**src/rtl/control_unit_pkg.sv**
```systemverilog
// Shared definitions for the control sequencer: opcodes, ALU codes, state encoding and IR field positions.
// The opcode classifier and the top import this package.
package control_unit_pkg;

  localparam int OPW  = 5;
  localparam int ALUW = 5;

  // IR field positions
  localparam int OP_HI = 31;
  localparam int OP_LO = 27;
  localparam int RA_HI = 26;
  localparam int RA_LO = 23;
  localparam int RB_HI = 22;
  localparam int RB_LO = 19;
  localparam int RC_HI = 18;
  localparam int RC_LO = 15;

  // Opcodes
  localparam logic [OPW-1:0] OP_ADD  = 5'b00011;
  localparam logic [OPW-1:0] OP_SUB  = 5'b00100;
  localparam logic [OPW-1:0] OP_AND  = 5'b00101;
  localparam logic [OPW-1:0] OP_OR   = 5'b00110;
  localparam logic [OPW-1:0] OP_SHR  = 5'b00111;
  localparam logic [OPW-1:0] OP_SHRA = 5'b01000;
  localparam logic [OPW-1:0] OP_SHL  = 5'b01001;
  localparam logic [OPW-1:0] OP_ROR  = 5'b01010;
  localparam logic [OPW-1:0] OP_ROL  = 5'b01011;
  localparam logic [OPW-1:0] OP_ADDI = 5'b01100;
  localparam logic [OPW-1:0] OP_ANDI = 5'b01101;
  localparam logic [OPW-1:0] OP_ORI  = 5'b01110;
  localparam logic [OPW-1:0] OP_MUL  = 5'b01111;
  localparam logic [OPW-1:0] OP_DIV  = 5'b10000;
  localparam logic [OPW-1:0] OP_NOP  = 5'b11010;
  localparam logic [OPW-1:0] OP_HALT = 5'b11011;

  // ALU_Control codes
  localparam logic [ALUW-1:0] ALU_NONE  = 5'd0;
  localparam logic [ALUW-1:0] ALU_ADD   = 5'd1;
  localparam logic [ALUW-1:0] ALU_SUB   = 5'd2;
  localparam logic [ALUW-1:0] ALU_AND   = 5'd3;
  localparam logic [ALUW-1:0] ALU_OR    = 5'd4;
  localparam logic [ALUW-1:0] ALU_MUL   = 5'd5;
  localparam logic [ALUW-1:0] ALU_DIV   = 5'd6;
  localparam logic [ALUW-1:0] ALU_SHR   = 5'd7;
  localparam logic [ALUW-1:0] ALU_SHL   = 5'd8;
  localparam logic [ALUW-1:0] ALU_SHRA  = 5'd9;
  localparam logic [ALUW-1:0] ALU_ROR   = 5'd10;
  localparam logic [ALUW-1:0] ALU_ROL   = 5'd11;
  localparam logic [ALUW-1:0] ALU_INCPC = 5'd12;

  typedef enum logic [3:0] {
    ST_RESET = 4'd0,
    ST_T0    = 4'd1,
    ST_T1    = 4'd2,
    ST_T2    = 4'd3,
    ST_T3    = 4'd4,
    ST_T4    = 4'd5,
    ST_T5    = 4'd6,
    ST_T6    = 4'd7,
    ST_HALT  = 4'd8
  } state_t;

endpackage

```
**src/rtl/control_unit_op_classify.sv**
```systemverilog
// Pure combinational opcode decoder: instruction class flags plus the ALU operation used in T4.
module op_classify
  import control_unit_pkg::*;
(
  input  logic [4:0] opcode,
  output logic       is_rtype,
  output logic       is_itype,
  output logic       is_muldiv,
  output logic       is_nop,
  output logic       is_halt,
  output logic       is_illegal,
  output logic [4:0] alu_op
);

  always_comb begin
    is_rtype   = 1'b0;
    is_itype   = 1'b0;
    is_muldiv  = 1'b0;
    is_nop     = 1'b0;
    is_halt    = 1'b0;
    is_illegal = 1'b0;
    alu_op     = ALU_NONE;
    case (opcode)
      OP_ADD:  begin is_rtype  = 1'b1; alu_op = ALU_ADD;  end
      OP_SUB:  begin is_rtype  = 1'b1; alu_op = ALU_SUB;  end
      OP_AND:  begin is_rtype  = 1'b1; alu_op = ALU_AND;  end
      OP_OR:   begin is_rtype  = 1'b1; alu_op = ALU_OR;   end
      OP_SHR:  begin is_rtype  = 1'b1; alu_op = ALU_SHR;  end
      OP_SHRA: begin is_rtype  = 1'b1; alu_op = ALU_SHRA; end
      OP_SHL:  begin is_rtype  = 1'b1; alu_op = ALU_SHL;  end
      OP_ROR:  begin is_rtype  = 1'b1; alu_op = ALU_ROR;  end
      OP_ROL:  begin is_rtype  = 1'b1; alu_op = ALU_ROL;  end
      OP_ADDI: begin is_itype  = 1'b1; alu_op = ALU_ADD;  end
      OP_ANDI: begin is_itype  = 1'b1; alu_op = ALU_AND;  end
      OP_ORI:  begin is_itype  = 1'b1; alu_op = ALU_OR;   end
      OP_MUL:  begin is_muldiv = 1'b1; alu_op = ALU_MUL;  end
      OP_DIV:  begin is_muldiv = 1'b1; alu_op = ALU_DIV;  end
      OP_NOP:  is_nop  = 1'b1;
      OP_HALT: is_halt = 1'b1;
      default: is_illegal = 1'b1;
    endcase
  end

endmodule

```
**src/rtl/control_unit.sv**
```systemverilog
// Hardwired Moore sequencer for the single-bus datapath: fetch, decode and execute microsteps.
// Outputs depend only on the current state and the opcode field of IR.
module control_unit
  import control_unit_pkg::*;
(
  input  logic        clk,
  input  logic        clr,
  input  logic [31:0] IR,
  input  logic        mem_ready,
  input  logic        stop,
  output logic        PCout,
  output logic        Zlowout,
  output logic        Zhighout,
  output logic        HIout,
  output logic        LOout,
  output logic        MDRout,
  output logic        Cout,
  output logic        PCin,
  output logic        MARin,
  output logic        MDRin,
  output logic        IRin,
  output logic        Yin,
  output logic        Zin,
  output logic        HIin,
  output logic        LOin,
  output logic        Read,
  output logic        Gra,
  output logic        Grb,
  output logic        Grc,
  output logic        Rin,
  output logic        Rout,
  output logic [4:0]  ALU_Control,
  output logic        Run,
  output logic        illegal_op
);

  state_t     state_reg, state_next;
  logic       is_rtype, is_itype, is_muldiv, is_nop, is_halt, is_illegal;
  logic [4:0] alu_op;

  // Register fields are consumed by the datapath select logic, not here.
  logic unused_ir_fields;
  assign unused_ir_fields = ^IR[RA_HI:0];

  op_classify u_op_classify (
    .opcode     (IR[OP_HI:OP_LO]),
    .is_rtype   (is_rtype),
    .is_itype   (is_itype),
    .is_muldiv  (is_muldiv),
    .is_nop     (is_nop),
    .is_halt    (is_halt),
    .is_illegal (is_illegal),
    .alu_op     (alu_op)
  );

  always_ff @(posedge clk) begin
    if (clr) state_reg <= ST_RESET;
    else     state_reg <= state_next;
  end

  always_comb begin
    state_next = state_reg;
    case (state_reg)
      ST_RESET: state_next = ST_T0;
      ST_T0:    state_next = ST_T1;
      ST_T1:    state_next = mem_ready ? ST_T2 : ST_T1;
      ST_T2:    state_next = ST_T3;
      ST_T3: begin
        if (is_halt)                               state_next = ST_HALT;
        else if (is_rtype || is_itype || is_muldiv) state_next = ST_T4;
        else if (is_nop || is_illegal)             state_next = ST_T0;
        else                                       state_next = ST_T0;
      end
      ST_T4:    state_next = ST_T5;
      ST_T5:    state_next = is_muldiv ? ST_T6 : ST_T0;
      ST_T6:    state_next = ST_T0;
      ST_HALT:  state_next = ST_HALT;
      default:  state_next = ST_RESET;
    endcase
    // A stop request is honoured only at an instruction boundary.
    if (stop && state_next == ST_T0) state_next = ST_HALT;
  end

  always_comb begin
    PCout       = 1'b0;
    Zlowout     = 1'b0;
    Zhighout    = 1'b0;
    HIout       = 1'b0;
    LOout       = 1'b0;
    MDRout      = 1'b0;
    Cout        = 1'b0;
    PCin        = 1'b0;
    MARin       = 1'b0;
    MDRin       = 1'b0;
    IRin        = 1'b0;
    Yin         = 1'b0;
    Zin         = 1'b0;
    HIin        = 1'b0;
    LOin        = 1'b0;
    Read        = 1'b0;
    Gra         = 1'b0;
    Grb         = 1'b0;
    Grc         = 1'b0;
    Rin         = 1'b0;
    Rout        = 1'b0;
    ALU_Control = ALU_NONE;
    Run         = (state_reg != ST_HALT);
    illegal_op  = 1'b0;
    case (state_reg)
      ST_T0: begin
        PCout = 1'b1; MARin = 1'b1; Zin = 1'b1;
        ALU_Control = ALU_INCPC;
      end
      // Holding here re-latches the same Z into PC, so stalls are harmless.
      ST_T1: begin
        Zlowout = 1'b1; PCin = 1'b1; Read = 1'b1; MDRin = 1'b1;
      end
      ST_T2: begin
        MDRout = 1'b1; IRin = 1'b1;
      end
      ST_T3: begin
        if (is_rtype || is_itype) begin
          Grb = 1'b1; Rout = 1'b1; Yin = 1'b1;
        end else if (is_muldiv) begin
          Gra = 1'b1; Rout = 1'b1; Yin = 1'b1;
        end
        illegal_op = is_illegal;
      end
      ST_T4: begin
        if (is_rtype) begin
          Grc = 1'b1; Rout = 1'b1; Zin = 1'b1; ALU_Control = alu_op;
        end else if (is_itype) begin
          Cout = 1'b1; Zin = 1'b1; ALU_Control = alu_op;
        end else if (is_muldiv) begin
          Grb = 1'b1; Rout = 1'b1; Zin = 1'b1; ALU_Control = alu_op;
        end
      end
      ST_T5: begin
        if (is_rtype || is_itype) begin
          Zlowout = 1'b1; Gra = 1'b1; Rin = 1'b1;
        end else if (is_muldiv) begin
          Zlowout = 1'b1; LOin = 1'b1;
        end
      end
      ST_T6: begin
        if (is_muldiv) begin
          Zhighout = 1'b1; HIin = 1'b1;
        end
      end
      default: ;
    endcase
  end

endmodule

```
**config.mk**
```make
export PLATFORM = asap7
export DESIGN_NAME = control_unit
export DESIGN_NICKNAME = d
export VERILOG_FILES = /design/src/rtl/control_unit_pkg.sv /design/src/rtl/control_unit_op_classify.sv /design/src/rtl/control_unit.sv
export SDC_FILE = /design/constraint.sdc
export NUM_CORES = 1
export LEC_CHECK = 0
export BUFFER_PORTS_ARGS = -buffer_cell BUFx2_ASAP7_75t_R
export CORE_UTILIZATION = 40
export CORNER = TC
export DETAILED_ROUTE_END_ITERATION = 8
export PLACE_DENSITY = 0.81
export SLEW_MARGIN = 10
export SYNTH_ARGS = -nofsm -noshare
export SYNTH_HDL_FRONTEND = slang
export SYNTH_SLANG_ARGS = --single-unit
```
**constraint.sdc**
```tcl
# times in ps, capacitances in fF
create_clock -name clk -period 330 [get_ports clk]
set_input_delay 33 -clock clk [delete_from_list [all_inputs] [get_ports clk]]
set_output_delay 33 -clock clk [all_outputs]
set_load 1 [all_outputs]
```
Word level (Yosys, flattened, before mapping)
Cells that the tools add are included.

storage, ports and cells
  register bits = 4
  bits of input ports = 36

operators by class
  reduce and logical (&&, ||, !) cells = 13
  eq/ne operators = 26
  mux-type cells = 43

operators by type and width
  cell                  count
  $pmux W4 S11          1
  $eq A5 B4 Y1 const B  8
  $pmux W4 S8           1
  $mux W1               28
  $eq A5 B3 Y1 const B  4
  $eq A4 B3 Y1 const B  4
  $reduce_or A16 Y1     1
  $eq A5 B5 Y1 const B  3
  $mux W5               3
  $reduce_or A2 Y1      6
  $pmux W1 S2           5
  $pmux W5 S2           1
  $reduce_or A9 Y1      1
  $eq A4 B1 Y1 const B  2
  $eq A4 B2 Y1 const B  2
  $mux W4               2
  $mux W3               2
  $eq A5 B2 Y1 const B  1
  $eq A4 B4 Y1 const B  1
  $logic_not A4 Y1      1
  $ne A4 B4 Y1 const B  1
  $reduce_or A3 Y1      1
  $logic_or A1 B1 Y1    2
  $logic_and A1 B1 Y1   1

Depth between registers and ports, before layout
  word-level depth = 11
  depth in mapped cells = 7
  gate-level depth less buffers = 6

Modules after synthesis
A second synthesis with hierarchy kept.

second synthesis, totals
  cells, all modules = 108
  area total of the unflattened synthesis = 10.410 um2

by module, submodules not included
  module        seq. area each (um2)  instances  area an instance (um2)  cells each
  control_unit  1.166                 1          7.436                   77
  op_classify   0.000                 1          2.974                   31

Worst setup path before layout
Ideal clock, no wire load.

  path kind = register to register
  start = reg state_reg[1]
  end = reg state_reg[3]
  path buffers = 0
  setup slack = 72.4 ps
  period minus slack after synthesis = 257.6 ps
  cell stages (with the launch flop) = 7
  data arrival time = 237.0 ps
  library setup time = 20.6 ps
  cell sequence = DFFHQNx1 -> INVx1 -> AND3x1 -> OA211x2 -> OR3x1 -> OR4x2 -> AOI21x1

between the ends
  longest elaborated chain between the ends = 6
  elaborated cells between the ends (all ways) = 14
  those cells by class = 9 x eq/ne; 2 x mux; 3 x reduce/logical

ends and longest elaborated chain
  item                                                     RTL line            text
  start, declared                                          control_unit.sv:37  state_t state_reg, state_next;
  start signal, assigned                                   control_unit.sv:58  else state_reg <= state_next;
  $eq A4 B3 Y1 / $logic_not A4 Y1 (equally long branches)  control_unit.sv:63  case (state_reg)
  $reduce_or A2 Y1 (no line)                               n/a
  $pmux W4 S8 *                                            control_unit.sv:63
  $eq A4 B1 Y1                                             control_unit.sv:81  if (stop && state_next == ST_T0) state_next = ST_HALT;
  $logic_and A1 B1 Y1                                      control_unit.sv:81
  $mux W4 *                                                control_unit.sv:81

Every way passes the cells marked *; elsewhere a longest branch is shown, timed or not.
A chain may end at the register's enable or synchronous reset.

Worst setup path after layout
  start = reg state_reg[1]
  end = out Rout

between the ends
  longest elaborated chain between the ends = 2
  elaborated cells between the ends (all ways) = 3
  those cells by class = 2 x eq/ne; 1 x mux

ends and longest elaborated chain
  item           RTL line             text
  $eq A4 B3 Y1   control_unit.sv:109  case (state_reg)
  $pmux W1 S2 *  control_unit.sv:109
  end, declared  control_unit.sv:31   output logic Rout,

Marked as above.

==> out/results.txt <==
Setup slack on the worst reg-to-reg path comes out at 52 ps. Once the clock tree was built, the resizer swapped 0 gates to a different size. After synthesis the cells add up to 9.65 um^2. For this run, the leading register cell type out of synthesis is DFFHQNx1_ASAP7_75t_R. Using the TritonRoute via totals, the vias-per-cell ratio works out to 5.96.

The tools report the total routed wirelength as 221 um. The tools report the clock root buffer master as BUFx2_ASAP7_75t_R. The final weighted congestion in routability-driven placement is 0.471, and the clock latency on the worst-skew pair is 35 ps. The maximum number of pins on one net before global-route repair was 11; the final-report setup violation count was 0. The final cycle utilization of the critical path works out to 0.944. Across the VDD grid, the largest voltage drop is 0.00549 V. The worst min-delay path category is primary input to flip-flop. The per-instance average area after synthesis was 0.0995 um^2. In this run the static leakage power is 11.8 nW. The fraction of layout instances using a drive strength above 1 was 0.500; the via count of the first global-routing pass was 882. The clock net in this run drives a total of 4 sinks. The worst setup path is captured at an output pin.

The first global-routing pass estimated 358 um of wire. The Yosys warning count came out at 1. The pre-antenna-repair detailed-routing pass consisted of 2 iterations. After detailed routing, the average wire length per cell comes to 1.42 um. After clock tree synthesis, the clock-pin slew on the worst setup and hold paths is 10 ps.

The number of post-CTS setup repair buffers is 0. The tools report the remaining design rule violation count as 0. The floorplan step defined a die boundary enclosing 47.8 um^2. Yosys instantiated no cell more often than AND3x1_ASAP7_75t_R. Counting cells, the worst reg-to-reg path comes to 6.

The share of Yosys cell area claimed by the top area cell type was 0.121; the die span in y was 6.91 um. The logs give 0.542 for the core utilization of the finished layout and 97 for the post-synthesis cell count. For the placeable core region, the log shows 22.3 um^2. The logs give 1 for the maximum level of the CTS H-tree and 279 ps for the critical path arrival.

The finished layout holds 156 standard cells, fillers aside. The run finished with clean final reports. In this run, placement finished with an instance count of 153. The critical path class was flip-flop to output pin. The remaining number of nets flagged by the antenna check after routing is 0. In this run the most critical hold path is launched from clr. The maximum root-to-sink buffer count came out at 2. The placed instances occupy a cell area of 11.9 um^2. The max-slew headroom at the worst pin is 0.745, and the minimum clock period after layout is 312 ps. Pin placement for this block handled 64 I/O pins. For this design the ratio of total power to cell area is 11500 nW/um^2.

The run gives 1.46 ps as the clock skew. TritonCTS built the clock tree. The share of synthesized area occupied by flip-flops and latches was 0.121. Counting instances in the post-synthesis netlist gives the leading cell types as 12 x AND3x1_ASAP7_75t_R, 11 x INVx1_ASAP7_75t_R, 8 x BUFx2_ASAP7_75t_R. The worst hold path stage count was 2; the flop and latch count out of synthesis was 4. The repair_antennas step left the layout with diodes totalling 0. The layout overhead on the synthesized area was 25.4%; the global-route total usage across every layer was 0.0551. The cell taking the most area after synthesis is DFFHQNx1_ASAP7_75t_R. The final non-filler cell area was 12.1 um^2; the post-cts hold buffer count was 0. The largest driver fanout on the critical path is 9, and the number of unique standard cell types used by synthesis is 30. Max-cap violations in this run came to 0.

For this block, the via count after detailed routing is 930. Data on the critical path is required at its endpoint by 297 ps. The register with the most flip-flops in the layout has 4 of them.

The tools report the number of buffers inserted during clock tree synthesis as 3. The tools report the type of origin of the critical path as a flip-flop. The global-route congestion overflow total is 0.

The tools report the effective utilization at floorplan as 0.433. The die is 6.91 um wide. The number of hold violations in the final report is 0. The path with the worst hold slack has its endpoint at state_reg[3]. The count of buffers added on input and output ports is 33. The tools report the final net count as 160. Sorting the synthesized cells by area gives the leading types as DFFHQNx1_ASAP7_75t_R 12%, AND3x1_ASAP7_75t_R 11%, AND2x2_ASAP7_75t_R 6.3%. Setup total negative slack on the finished layout was measured at 0 ps. Worst flop-to-flop path startpoint: state_reg[0]. The endpoint of the worst register-to-register path is state_reg[3]. The floorplan row count came out at 17. Setup repair after global routing left no endpoint under its margin. The tools report the maximum frequency from static timing analysis as 3.21 GHz. The slew of the pin with the lowest slew margin is 81.7 ps, and the first-iteration detailed-routing DRC count is 3.

The number of inserted filler cells in the final layout is 129, and the final worst setup slack is 18.4 ps. Once detailed placement completed, the half-perimeter wirelength came to 181 um. The share of synthesized registers carrying an async set or reset was 0. The number of max-slew violations in the final report is 0, and the worst setup timing slack at the placement stage is 49.2 ps.
report_power, final:
part           switching [mW]  leakage [nW]  total (mW)  internal, mW
combinational          0.0429          10.7      0.0904        0.0475
sequential            0.00948         0.896      0.0331        0.0237
clock                 0.00606         0.205      0.0152       0.00914
worst max-delay path, cell delays in order, from the launching register on:
cell                  delay (ps)
DFFHQNx1_ASAP7_75t_R          70
NAND2x1_ASAP7_75t_R           33
NOR2x1_ASAP7_75t_R            36
AND3x1_ASAP7_75t_R            34
AND3x1_ASAP7_75t_R            21
OR3x1_ASAP7_75t_R             29
BUFx2_ASAP7_75t_R             20
worst max path at each step:
stage,from,endpoint,slack [ps]
floorplan,state_reg[1],state_reg[3],72
global placement,state_reg[0],state_reg[3],50
detailed placement,state_reg[0],state_reg[3],49
CTS,state_reg[1],Rout,20
global route,state_reg[1],Rout,8
finish,state_reg[1],Rout,18
layout by cell type (no fill, tap or decap), types with 2 or more instances in the layout:
cell / instances
OA21x2_ASAP7_75t_R: 4
INVx2_ASAP7_75t_R: 2
AOI21x1_ASAP7_75t_R: 2
AND4x2_ASAP7_75t_R: 2
TIELOx1_ASAP7_75t_R: 3
NAND2x1_ASAP7_75t_R: 3
OR3x1_ASAP7_75t_R: 7
DFFHQNx1_ASAP7_75t_R: 4
INVx1_ASAP7_75t_R: 11
OA211x2_ASAP7_75t_R: 2
AO21x1_ASAP7_75t_R: 7
AND4x1_ASAP7_75t_R: 4
BUFx2_ASAP7_75t_R: 36
NOR2x1_ASAP7_75t_R: 3
AND3x1_ASAP7_75t_R: 12
AND5x1_ASAP7_75t_R: 2
AND2x2_ASAP7_75t_R: 7
metrics by stage:
stage	hold slack, ps	power (mW)
6_report	12.3	0.139
5_1_grt	12.8	0.144
4_1_cts	12.0	0.139
3_5_place_dp	49.4	0.124
3_3_place_gp	49.1	0.122
2_1_floorplan	27.7	0.108
logic make-up after synthesis:
| family | count (synthesis) | share of synthesized area |
|---|---|---|
| other cells | 1 | 0.00453 |
| compound gates | 19 | 0.215 |
| fa+ha+maj | 1 | 0.0136 |
| flops | 4 | 0.121 |
| buf+inv | 27 | 0.201 |
| simple gates | 45 | 0.446 |
per-layer routing:
| layer | track usage | vias up | routed length (um) |
|---|---|---|---|
| M1 | - | 376 | - |
| M2 | 0.125 | 462 | 86 |
| M3 | 0.101 | 71 | 100 |
| M4 | 0.00858 | 21 | 17 |
| M5 | 0.0359 | 0 | 17 |
| M6 | 0 | 0 | 0 |
| M7 | 0 | - | 0 |
area by class of cell:
type / instances / area, um^2 / area share
Inverter: 13 / 0.598 / 0.0494
Clock buffer: 3 / 0.219 / 0.0181
Multi-Input combinational cell: 65 / 6.50 / 0.537
Sequential cell: 4 / 1.17 / 0.0964
Tie cell: 3 / 0.131 / 0.0108
Tap cell: 34 / 0.991 / 0.0819
Timing Repair Buffer: 34 / 2.49 / 0.206
No activity file was read; power rests on OpenSTA's default activity.
